`config.mk`:
```
export PLATFORM = ihp-sg13g2
export DESIGN_NAME = multicycle_mips_control
export DESIGN_NICKNAME = d
export VERILOG_FILES = /design/src/rtl/mcc_pkg.sv /design/src/rtl/mcc_mem_timer.sv /design/src/rtl/multicycle_mips_control.sv
export SDC_FILE = /design/constraint.sdc
export NUM_CORES = 1
export LEC_CHECK = 0
export ABC_AREA = 1
export BUFFER_PORTS_ARGS = -buffer_cell sg13g2_buf_4
export CAP_MARGIN = 10
export CELL_PAD_IN_SITES_DETAIL_PLACEMENT = 0
export CELL_PAD_IN_SITES_GLOBAL_PLACEMENT = 1
export CORE_MARGIN = 20
export CORE_UTILIZATION = 26
export DETAILED_ROUTE_END_ITERATION = 8
export GPL_TIMING_DRIVEN = 1
export PLACE_DENSITY = 0.88
export SYNTH_ARGS = -nofsm -noshare
export SYNTH_HDL_FRONTEND = slang
export SYNTH_SLANG_ARGS = --single-unit
```
`constraint.sdc`:
```
create_clock -name clk -period 1.1 [get_ports clk]
set_input_delay 0.11 -clock clk [delete_from_list [all_inputs] [get_ports clk]]
set_output_delay 0.11 -clock clk [all_outputs]
set_load 0.03 [all_outputs]
```
`src/rtl/mcc_pkg.sv`:
```
// Shared encodings for the multi-cycle MIPS control FSM:
// state codes, opcodes and datapath mux selects.
package mcc_pkg;

    typedef enum logic [3:0] {
        S_RST     = 4'd0,
        S_FETCH   = 4'd1,
        S_DECODE  = 4'd2,
        S_MEM_ADDR = 4'd3,
        S_MEM_RD  = 4'd4,
        S_MEM_WB  = 4'd5,
        S_MEM_WR  = 4'd6,
        S_EXEC    = 4'd7,
        S_ALU_WB  = 4'd8,
        S_BRANCH  = 4'd9,
        S_JUMP    = 4'd10,
        S_ADDI_EX = 4'd11,
        S_ADDI_WB = 4'd12
    } state_t;

    localparam logic [5:0] OP_RTYPE = 6'b000000;
    localparam logic [5:0] OP_LW    = 6'b100011;
    localparam logic [5:0] OP_SW    = 6'b101011;
    localparam logic [5:0] OP_BEQ   = 6'b000100;
    localparam logic [5:0] OP_J     = 6'b000010;
    localparam logic [5:0] OP_ADDI  = 6'b001000;

    localparam logic [1:0] ALU_ADD   = 2'b00;
    localparam logic [1:0] ALU_SUB   = 2'b01;
    localparam logic [1:0] ALU_FUNCT = 2'b10;

    localparam logic [1:0] SRC_B_REG    = 2'b00;
    localparam logic [1:0] SRC_B_FOUR   = 2'b01;
    localparam logic [1:0] SRC_B_IMM    = 2'b10;
    localparam logic [1:0] SRC_B_IMM_SH = 2'b11;

    localparam logic [1:0] PC_SRC_ALU    = 2'b00;
    localparam logic [1:0] PC_SRC_ALUOUT = 2'b01;
    localparam logic [1:0] PC_SRC_JUMP   = 2'b10;

    // States that wait on the memory handshake (FETCH only when running).
    function automatic logic is_mem_wait(state_t s, logic run);
        return ((s == S_FETCH) && run) || (s == S_MEM_RD) || (s == S_MEM_WR);
    endfunction

endpackage

```
`src/rtl/mcc_mem_timer.sv`:
```
// Memory-wait watchdog: counts stalled cycles, flags when the limit is hit.
module mcc_mem_timer #(
    parameter int TIMEOUT_W   = 4,
    parameter int MEM_TIMEOUT = 15
) (
    input  logic clk,
    input  logic reset,
    input  logic clr,
    input  logic en,
    output logic expired
);

    logic [TIMEOUT_W-1:0] cnt;

    always_ff @(posedge clk or negedge reset) begin
        if (!reset) begin
            cnt <= '0;
        end else if (clr) begin
            cnt <= '0;
        end else if (en) begin
            cnt <= cnt + 1'b1;
        end
    end

    assign expired = (cnt == TIMEOUT_W'(MEM_TIMEOUT));

endmodule

```
`src/rtl/multicycle_mips_control.sv`:
```
// Multi-cycle MIPS control FSM with memory-ready watchdog.
// Optional perf counters enabled by MCC_PERF_CNT_EN.
module multicycle_mips_control
    import mcc_pkg::*;
#(
    parameter int MEM_TIMEOUT = 15,
    parameter int TIMEOUT_W   = 4
) (
    input  logic        clk,
    input  logic        reset,
    input  logic        run,
    input  logic [5:0]  opcode,
    input  logic        mem_ready,
    output logic        pc_write,
    output logic        pc_write_cond,
    output logic        i_or_d,
    output logic        mem_read,
    output logic        mem_write,
    output logic        mem_to_reg,
    output logic        ir_write,
    output logic [1:0]  pc_source,
    output logic [1:0]  alu_op,
    output logic        alu_src_a,
    output logic [1:0]  alu_src_b,
    output logic        reg_write,
    output logic        reg_dst,
    output logic        instr_done,
    output logic        illegal_op,
    output logic        mem_timeout,
    output logic [3:0]  state,
    output logic [31:0] cycle_count,
    output logic [31:0] instr_count
);

    state_t cur_state;
    state_t next_state;
    logic   mem_wait;
    logic   expired;
    logic   tmo;
    logic   timer_clr;

    always_ff @(posedge clk or negedge reset) begin
        if (!reset) begin
            cur_state <= S_RST;
        end else begin
            cur_state <= next_state;
        end
    end

    assign mem_wait  = is_mem_wait(cur_state, run);
    assign tmo       = mem_wait && !mem_ready && expired;
    // Restart the count on every state entry and after an abort.
    assign timer_clr = (next_state != cur_state) || !mem_wait || tmo;

    mcc_mem_timer #(
        .TIMEOUT_W   (TIMEOUT_W),
        .MEM_TIMEOUT (MEM_TIMEOUT)
    ) u_timer (
        .clk     (clk),
        .reset   (reset),
        .clr     (timer_clr),
        .en      (mem_wait && !mem_ready),
        .expired (expired)
    );

    always_comb begin
        next_state    = cur_state;
        pc_write      = 1'b0;
        pc_write_cond = 1'b0;
        i_or_d        = 1'b0;
        mem_read      = 1'b0;
        mem_write     = 1'b0;
        mem_to_reg    = 1'b0;
        ir_write      = 1'b0;
        pc_source     = PC_SRC_ALU;
        alu_op        = ALU_ADD;
        alu_src_a     = 1'b0;
        alu_src_b     = SRC_B_REG;
        reg_write     = 1'b0;
        reg_dst       = 1'b0;
        instr_done    = 1'b0;
        illegal_op    = 1'b0;
        mem_timeout   = tmo;

        unique case (cur_state)
            S_RST: begin
                next_state = S_FETCH;
            end
            S_FETCH: begin
                alu_src_b = SRC_B_FOUR;
                mem_read  = run && !tmo;
                ir_write  = run && mem_ready;
                pc_write  = run && mem_ready;
                if (run && mem_ready) begin
                    next_state = S_DECODE;
                end
            end
            S_DECODE: begin
                alu_src_b = SRC_B_IMM_SH;
                unique case (1'b1)
                    (opcode == OP_RTYPE): next_state = S_EXEC;
                    (opcode == OP_LW),
                    (opcode == OP_SW):    next_state = S_MEM_ADDR;
                    (opcode == OP_BEQ):   next_state = S_BRANCH;
                    (opcode == OP_J):     next_state = S_JUMP;
                    (opcode == OP_ADDI):  next_state = S_ADDI_EX;
                    default: begin
                        illegal_op = 1'b1;
                        next_state = S_FETCH;
                    end
                endcase
            end
            S_MEM_ADDR: begin
                alu_src_a  = 1'b1;
                alu_src_b  = SRC_B_IMM;
                next_state = (opcode == OP_LW) ? S_MEM_RD : S_MEM_WR;
            end
            S_MEM_RD: begin
                mem_read = !tmo;
                i_or_d   = 1'b1;
                if (mem_ready) begin
                    next_state = S_MEM_WB;
                end else if (tmo) begin
                    next_state = S_FETCH;
                end
            end
            S_MEM_WB: begin
                mem_to_reg = 1'b1;
                reg_write  = 1'b1;
                instr_done = 1'b1;
                next_state = S_FETCH;
            end
            S_MEM_WR: begin
                mem_write  = !tmo;
                i_or_d     = 1'b1;
                instr_done = mem_ready;
                if (mem_ready || tmo) begin
                    next_state = S_FETCH;
                end
            end
            S_EXEC: begin
                alu_src_a  = 1'b1;
                alu_op     = ALU_FUNCT;
                next_state = S_ALU_WB;
            end
            S_ALU_WB: begin
                reg_dst    = 1'b1;
                reg_write  = 1'b1;
                instr_done = 1'b1;
                next_state = S_FETCH;
            end
            S_BRANCH: begin
                alu_src_a     = 1'b1;
                alu_op        = ALU_SUB;
                pc_write_cond = 1'b1;
                pc_source     = PC_SRC_ALUOUT;
                instr_done    = 1'b1;
                next_state    = S_FETCH;
            end
            S_JUMP: begin
                pc_write   = 1'b1;
                pc_source  = PC_SRC_JUMP;
                instr_done = 1'b1;
                next_state = S_FETCH;
            end
            S_ADDI_EX: begin
                alu_src_a  = 1'b1;
                alu_src_b  = SRC_B_IMM;
                next_state = S_ADDI_WB;
            end
            S_ADDI_WB: begin
                reg_write  = 1'b1;
                instr_done = 1'b1;
                next_state = S_FETCH;
            end
            default: begin
                next_state = S_RST;
            end
        endcase
    end

    assign state = cur_state;

`ifdef MCC_PERF_CNT_EN
    always_ff @(posedge clk or negedge reset) begin
        if (!reset) begin
            cycle_count <= '0;
            instr_count <= '0;
        end else begin
            cycle_count <= cycle_count + 32'd1;
            if (instr_done) begin
                instr_count <= instr_count + 32'd1;
            end
        end
    end
`else
    assign cycle_count = '0;
    assign instr_count = '0;
`endif

endmodule

```
After elaboration in Yosys (flattened, before gate mapping):

Cells that the tools add are included.

* register bits: 8
* bits of input ports: 10
* output and inout port bits: 87
* word-level logic and storage cells: 71

* add/subtract/negate cells: 1
* equal/unequal tests: 19
* mux-type cells: 25
* reduce and logical (&&, ||, !) cells: 24

Operators by type and width (number)
* $pmux W4 S8: 1
* $eq A4 B4 Y1 const B: 6
* $mux W4: 6
* $pmux W4 S5: 1
* $eq A4 B3 Y1 const B: 4
* $eq A6 B6 Y1 const B: 2
* $reduce_or A6 Y1: 2
* $mux W1: 10
* $eq A4 B2 Y1 const B: 2
* $pmux W2 S2: 2
* $eq A6 B2 Y1 const B: 1
* $eq A6 B3 Y1 const B: 1
* $eq A6 B4 Y1 const B: 1
* $logic_not A6 Y1: 1
* $pmux W1 S2: 3
* $pmux W2 S3: 1
* $reduce_or A2 Y1: 3
* $logic_and A1 B1 Y1: 5
* $logic_or A1 B1 Y1: 5
* $reduce_or A5 Y1: 1
* $add A4 B1 Y4 const B: 1
* $eq A4 B1 Y1 const B: 1
* $logic_not A4 Y1: 1
* $ne A4 B4 Y1: 1
* other kinds (5): 7

Longest topological paths before layout:

Gate-level depths: netlist of the first run.

* depth in word-level cells: 13
* gate-level depth with buffers: 9
* mapped depth without buffers: 9

Cells and area by module:

A second synthesis of the first run with hierarchy kept.

* cell total of the unflattened synthesis: 193
* area total of the unflattened synthesis: 1807.1 um2

By module, submodules not included
* multicycle_mips_control: instances 1, cells each 169, area each 1444.3 um2, sequential area each 196.0 um2
* mcc_mem_timer: instances 1, cells each 24, area each 362.9 um2, sequential area each 196.0 um2

Worst setup path after synthesis of the first run:

No wires, ideal clock.

* kind: register -> output
* from: register cur_state[0] (netlist: state[0])
* to: output pc_write
* arrival: 1.066 ns
* data required time: 0.990 ns
* slack: -0.076 ns
* stages on the path, launching flop included: 7
* path buffers: 0
* cell sequence: dfrbpq_1 > nand2_1 > nor3_2 > inv_1 > nor2_1 > inv_1 > nand2b_1

* word-level cells in the longest chain between the ends: 2
* elaborated cells between the ends (all ways): 3
* those cells by class: eq/ne (2); mux (1)

RTL lines
* from (decl): RTL line multicycle_mips_control.sv:35 `state_t cur_state;`
* from (signal assigned): RTL line multicycle_mips_control.sv:46 `cur_state <= next_state;`
* $eq A4 B4 Y1 / $eq A4 B1 Y1 (equally long branches): RTL line multicycle_mips_control.sv:85 `unique case (cur_state)`
* $pmux W1 S2 (*): RTL line multicycle_mips_control.sv:85
* to (decl): RTL line multicycle_mips_control.sv:14 `output logic pc_write,`

Every way passes the cells marked *; elsewhere a longest branch is shown, timed or not.

Worst setup path in the final report of the first run:

* from: register u_timer.cnt[0]
* to: output mem_read

* word-level cells in the longest chain between the ends: 5

RTL lines
* from (decl): RTL line mcc_mem_timer.sv:13 `logic [TIMEOUT_W-1:0] cnt;`
* from (signal assigned): RTL line mcc_mem_timer.sv:21 `cnt <= cnt + 1'b1;`
* $eq A4 B4 Y1 (*): RTL line mcc_mem_timer.sv:25 `assign expired = (cnt == TIMEOUT_W'(MEM_TIMEOUT));`
* $logic_and A1 B1 Y1 (*): RTL line multicycle_mips_control.sv:51 `assign tmo = mem_wait && !mem_ready && expired;`
* $logic_not A1 Y1 (*): RTL line multicycle_mips_control.sv:91, multicycle_mips_control.sv:119
* $logic_and A1 B1 Y1: RTL line multicycle_mips_control.sv:91 `mem_read = run && !tmo;`
* $pmux W1 S2 (*): RTL line multicycle_mips_control.sv:85
* to (decl): RTL line multicycle_mips_control.sv:17 `output logic mem_read,`

Marks and branches as above.

==> results of run 1 <==
## synthesized netlist by cell type
master    count  area, sq um
nor2b_1       8         72.6
nand2b_1      4         36.3
nand2_1      15          109
dfrbpq_1      8          392
tielo         1         7.26
nand2_2       6         65.3
nor2_2        5         54.4
nor3_1        1         9.07
nand3_1       6         54.4
nor3_2        1         16.3
o21ai_1       7         63.5
inv_4         2         21.8
a21oi_1       1         9.07
xnor2_1       2         29.0
buf_1        66          479
inv_2         2         14.5
xor2_1        2         29.0
inv_1        10         54.4
nand3b_1      1         12.7
nand4_1       5         54.4
nor2_1       17          123
## layout make-up
| class | instances | area [sq um] |
|---|---|---|
| Timing Repair Buffer | 61 | 746 |
| Inverter | 14 | 105 |
| Tie cell | 64 | 464 |
| Multi-Input combinational cell | 81 | 775 |
| Sequential cell | 8 | 403 |
| Clock buffer | 4 | 50.8 |
| Fill cell | 414 | 3550 |
## sequential cells by signal (all words and copies together) (netlist names)
register / cells
u_timer.cnt: 4
state: 4
## report_power, final
group	switching [mW]	internal [mW]
Sequential	0.0724	0.526
Combinational	0.868	0.658
Clock	0.0666	0.110
## per-layer routing
metal   vias up  GRT usage [%]
Metal5        -              0
Metal4        0              0
Metal3        2           8.33
Metal2      399           10.7
Metal1      527              -
## critical path, stage by stage (launching register included)
cell and delay, ps:
dfrbpq_2 190, nand2_2 70, nor2b_2 70, nand2_2 80, nor2_2 120, inv_2 50
nand3_1 60, o21ai_1 70, buf_4 100
## per-stage QoR
step           utilization (%)  cells
2_1_floorplan                -    233
3_3_place_gp              35.6    200
3_5_place_dp              35.6    200
4_1_cts                   37.7    211
5_1_grt                   41.7    232
6_report                  41.7    232
## cells by family (layout without fill, tap and decap cells)
family	Yosys count	after routing	share of synthesized area [%]
XOR/XNOR	4	4	3.40
flip-flops	8	8	23.0
buffers and inverters	80	79	33.4
AND/OR/NAND/NOR	69	69	35.6
AO/OA/AOI/OAI	8	8	4.25
other	1	64	0.425
## final timing paths
path	startpoint	to	slack, ps	depth (start not counted)
setup / recovery	u_timer.cnt[0]	mem_read	30	8
hold / removal	reset	u_timer.cnt[1]	160	1
setup reg to reg	state[1]	u_timer.cnt[1]	30	9
hold reg to reg	u_timer.cnt[2]	u_timer.cnt[2]	350	2
max in group asynchronous	reset	state[0]	910	1
min in group clk	opcode[3]	state[1]	210	3
## timing repair
item / in CTS / in global routing
gates resized for setup: 4 / 18
setup buffers: 7 / 21
endpoints found under the setup margin: 5 / 12
pin swaps: 1 / 13
cloned: 0 / 0
==> reports/results.ini, run 1 <==
[routing]
drc_errors = 0
wl_per_cell_microns = 22.2
wl_mm = 5.16
drt_iter0_markers = 45
highest_layer = Metal4
route.metal4.wl_microns = 4
vias = 928
firstDrtPassIters = 4
via_per_inst = 4.00
ant_nets = 0
wl_metal2_mm = 2.69
metal3_length_mm = 2.46

[final_layout]
final_cell_mix = tielo (64), buf_4 (33), buf_1 (25)
final_common_cell = tielo
diodes = 0
drive_gt1_share_pct = 32.8
stdcell_area_sq_um = 2540
syn_to_final_growth_pct = 49.0
final_nets = 243

[power_and_ir_drop]
power.density_nw_per_um2 = 904
power.leakage_nw = 233
ir_drop_mv = 4.31
power_mw = 2.30

[floorplanning]
io_pins = 97
start_util_pct = 28.0
dieArea_sq_um = 14600
die_h_microns = 121
core_sq_um = 6100
die_w_microns = 121
placementRows = 20
taps = 0

[sta]
fin_crit_sh_pct = 97.6
setup_viol = 0
worstMarginPinSlew_ps = 165
rsz0062_at_grt = true
drv_fanout = 0
tns_ps = 0
slew_viol_final = 0
fin_skew_ps = 3.88
min_period_ps = 1070
fmax_ghz = 0.931
finalHoldViolCount = 0
whs_ps = 163
setup_ws_ps = 26.4
maxSlewHeadroom_pct = 93.4

[placement]
place_ws_ps = 65.2
placed_area_sq_um = 2170
gp_congestion = 0.570
port_buffers = 32
dp_hpwl_mm = 4.34

[clock_network]
cts_inserted_buffers = 3
cts_root_buffer = buf_4
clk_pin_slew_ps = 40
cts.sinks = 8
tritoncts = done
cts-htree-levels = 1
clk_latency_ps = 160
clockBufferDepth = 2
cts_hold_buf = 0

[synth]
syn_avg_cell_area_sq_um = 10.0
syn_area_sq_um = 1710
synth_sequential_area_ratio_pct = 23.0
ys_ff_latch = 8
ys_warn_count = 1
syn_inst = 170
ys_types = 21

[global_routing]
grt_overflow = 0
grt_max_degree = 9
grt_pass1_wl_mm = 7.26
grt_pass1_vias = 1009
antenna_found_initial = 0
gr-usage-all-layers_pct = 4.70

[run_status]
status = complete, no violations

[setup_path]
critPathRequiredTime_ps = 990
crit_type = reg -> out
worst_setup_path_start_kind = register
path_max_fanout = 4
critPathArrivalTime_ps = 960
critPathCaptureType = output port

[job]
cap_violations = 0

[min_path]
hp-class = in -> async

No activity file was read; power rests on OpenSTA's default activity.
==> run 2, diff against run 1 <==
--- a/config.mk
+++ b/config.mk
@@ -6,6 +6,7 @@
 export NUM_CORES = 1
 export LEC_CHECK = 0
 export ABC_AREA = 1
+export ABC_CLOCK_PERIOD_IN_PS = 1100
 export BUFFER_PORTS_ARGS = -buffer_cell sg13g2_buf_4
 export CAP_MARGIN = 10
 export CELL_PAD_IN_SITES_DETAIL_PLACEMENT = 0
@@ -14,7 +15,7 @@
 export CORE_UTILIZATION = 26
 export DETAILED_ROUTE_END_ITERATION = 8
 export GPL_TIMING_DRIVEN = 1
-export PLACE_DENSITY = 0.88
+export PLACE_DENSITY = 0.86
 export SYNTH_ARGS = -nofsm -noshare
 export SYNTH_HDL_FRONTEND = slang
 export SYNTH_SLANG_ARGS = --single-unit
==> reports/results.ini, run 2 (synthesized netlist as in run 1, its figures left out) <==
[routing]
wl_per_cell_microns = 22.7  ; was 22.2 microns
wl_mm = 5.01  ; was 5.16 mm
vias = 866  ; was 928
via_per_inst = 3.92  ; was 4.00
drc_errors = 0  ; unchanged
firstDrtPassIters = 4  ; unchanged
ant_nets = 0  ; unchanged
drt_iter0_markers = 51  ; was 45

[placement]
gp_congestion = 0.569  ; was 0.570
port_buffers = 32  ; unchanged
dp_hpwl_mm = 4.32  ; was 4.34 mm
place_ws_ps = 70.2  ; was 65.2 ps

[global_routing]
antenna_found_initial = 0  ; unchanged
gr-usage-all-layers_pct = 4.48  ; was 4.70%
grt_overflow = 0  ; unchanged
grt_max_degree = 9  ; unchanged
grt_pass1_vias = 915  ; was 1009
grt_pass1_wl_mm = 6.87  ; was 7.26 mm

[sta]
fin_skew_ps = 2.00  ; was 3.88 ps
rsz0062_at_grt = true  ; unchanged
fmax_ghz = 0.920  ; was 0.931 GHz
min_period_ps = 1090  ; was 1070 ps
worstMarginPinSlew_ps = 153  ; was 165 ps
drv_fanout = 0  ; unchanged
maxSlewHeadroom_pct = 93.9  ; was 93.4%
fin_crit_sh_pct = 98.9  ; was 97.6%
finalHoldViolCount = 0  ; unchanged
setup_viol = 0  ; unchanged
setup_ws_ps = 12.5  ; was 26.4 ps
slew_viol_final = 0  ; unchanged

[power_and_ir_drop]
power.leakage_nw = 236  ; was 233 nW
power.density_nw_per_um2 = 879  ; was 904 nW/um^2
power_mw = 2.16  ; was 2.30 mW
ir_drop_mv = 6.97  ; was 4.31 mV

[clock_network]
cts_inserted_buffers = 3  ; unchanged
cts.sinks = 8  ; unchanged
clk_pin_slew_ps = 40  ; about the same
cts_hold_buf = 0  ; unchanged
cts-htree-levels = 1  ; unchanged
clockBufferDepth = 2  ; unchanged
clk_latency_ps = 160  ; about the same
tritoncts = done  ; unchanged
cts_root_buffer = buf_4  ; unchanged

[final_layout]
syn_to_final_growth_pct = 44.2  ; was 49.0%
final_cell_mix = tielo (64), buf_4 (32), buf_1 (16)  ; was tielo (64), buf_4 (33), buf_1 (25)
final_util_pct = 40.4  ; was 41.7%
diodes = 0  ; unchanged
final_nets = 232  ; was 243
drive_gt1_share_pct = 33.9  ; was 32.8%
fill_cells = 423  ; was 414
final_common_cell = tielo  ; unchanged

[floorplanning]
core_sq_um = 6100  ; unchanged
start_util_pct = 28.0  ; unchanged
die_w_microns = 121  ; unchanged
io_pins = 97  ; unchanged
dieArea_sq_um = 14600  ; unchanged
placementRows = 20  ; unchanged
taps = 0  ; unchanged
die_h_microns = 121  ; unchanged

[setup_path]
critPathCaptureType = output port  ; unchanged
critPathArrivalTime_ps = 980  ; was 960 ps
slowest_stage = dfrbpq_2  ; unchanged
path_max_fanout = 5  ; was 4
critPathRequiredTime_ps = 990  ; about the same
reg2reg_to = u_timer.cnt[1]  ; unchanged
crit_chain = buf_1, nand3_1, inv_2, nand3_1, o21ai_1, buf_4  ; was nand2_2, nor2b_2, nand2_2, nor2_2, inv_2, nand3_1, o21ai_1, buf_4
slowest_delay_ps = 220  ; was 190 ps
r2r_start = state[2]  ; was state[1]
crit_type = reg -> out  ; unchanged
cp_common_cell = nand3_1  ; was nand2_2
r2r_cells = 10  ; was 9
worst_setup_path_start_kind = register  ; unchanged
ff2ff_setup_slack_ps = 80  ; was 30 ps

[min_path]
hp-class = in -> async  ; unchanged

[run_status]
status = complete, no violations  ; unchanged

[job]
cap_violations = 0  ; unchanged

## run 2: cell count changes in the layout (fill, tap and decap cells not counted), sizes merged
cell / change
buf: -11
## run 2: worst max path at each step
stage	from	end	slack, ps
2_1_floorplan	state[3]	u_timer.cnt[3]	40
3_3_place_gp	state[2]	pc_write	70
5_1_grt	state[0]	instr_done	-50
3_5_place_dp	u_timer.cnt[0]	mem_read	70
4_1_cts	u_timer.cnt[0]	mem_read	-10
6_report	state[2]	mem_read	10
## run 2: what timing repair did
action / 4_1_cts / 5_1_grt
setup endpoints to repair: 4 / 11
resized for setup: 3 / 20
pin swaps: 1 / 10
setup buffers: 5 / 13
## run 2: layout make-up
cell class,count,area [sq um],share of cell area [%]
multi-input cells,81,782,31.8
repair buffers,50,657,26.7
tie cells,64,464,18.9
flip-flops and latches,8,403,16.4
inverters,14,105,4.27
clock buffers,4,50.8,2.06
## run 2: report_power, final
group          internal, mW  switching (mW)
registers             0.526          0.0872
logic                 0.560           0.816
clock network         0.110          0.0652
total                  1.20           0.968
## run 2: worst max-delay path: cells and delay by family (launching register included)
kind | cells | cell delay (ps)
flops | 1 | 220
compound gates | 1 | 80
simple gates | 2 | 210
buf+inv | 3 | 290
## run 2: per-stage QoR
stage	TNS, ps	instance area (sq um)	hold WS (ps)	cells
final	0	2460	162	221
after global routing	-288	2460	163	221
after CTS	-9.84	2260	160	208
after detailed placement	0	2160	328	199
after global placement	0	2160	327	199
after floorplan	0	2180	207	233
## run 2: metal layers
metal | part of all wire (%) | global-route usage [%] | routed length (microns)
Metal2 | 54 | 10.5 | 2710
Metal3 | 46 | 7.71 | 2280
Metal4 | 0.34 | 0 | 17
Metal5 | 0 | 0 | 0
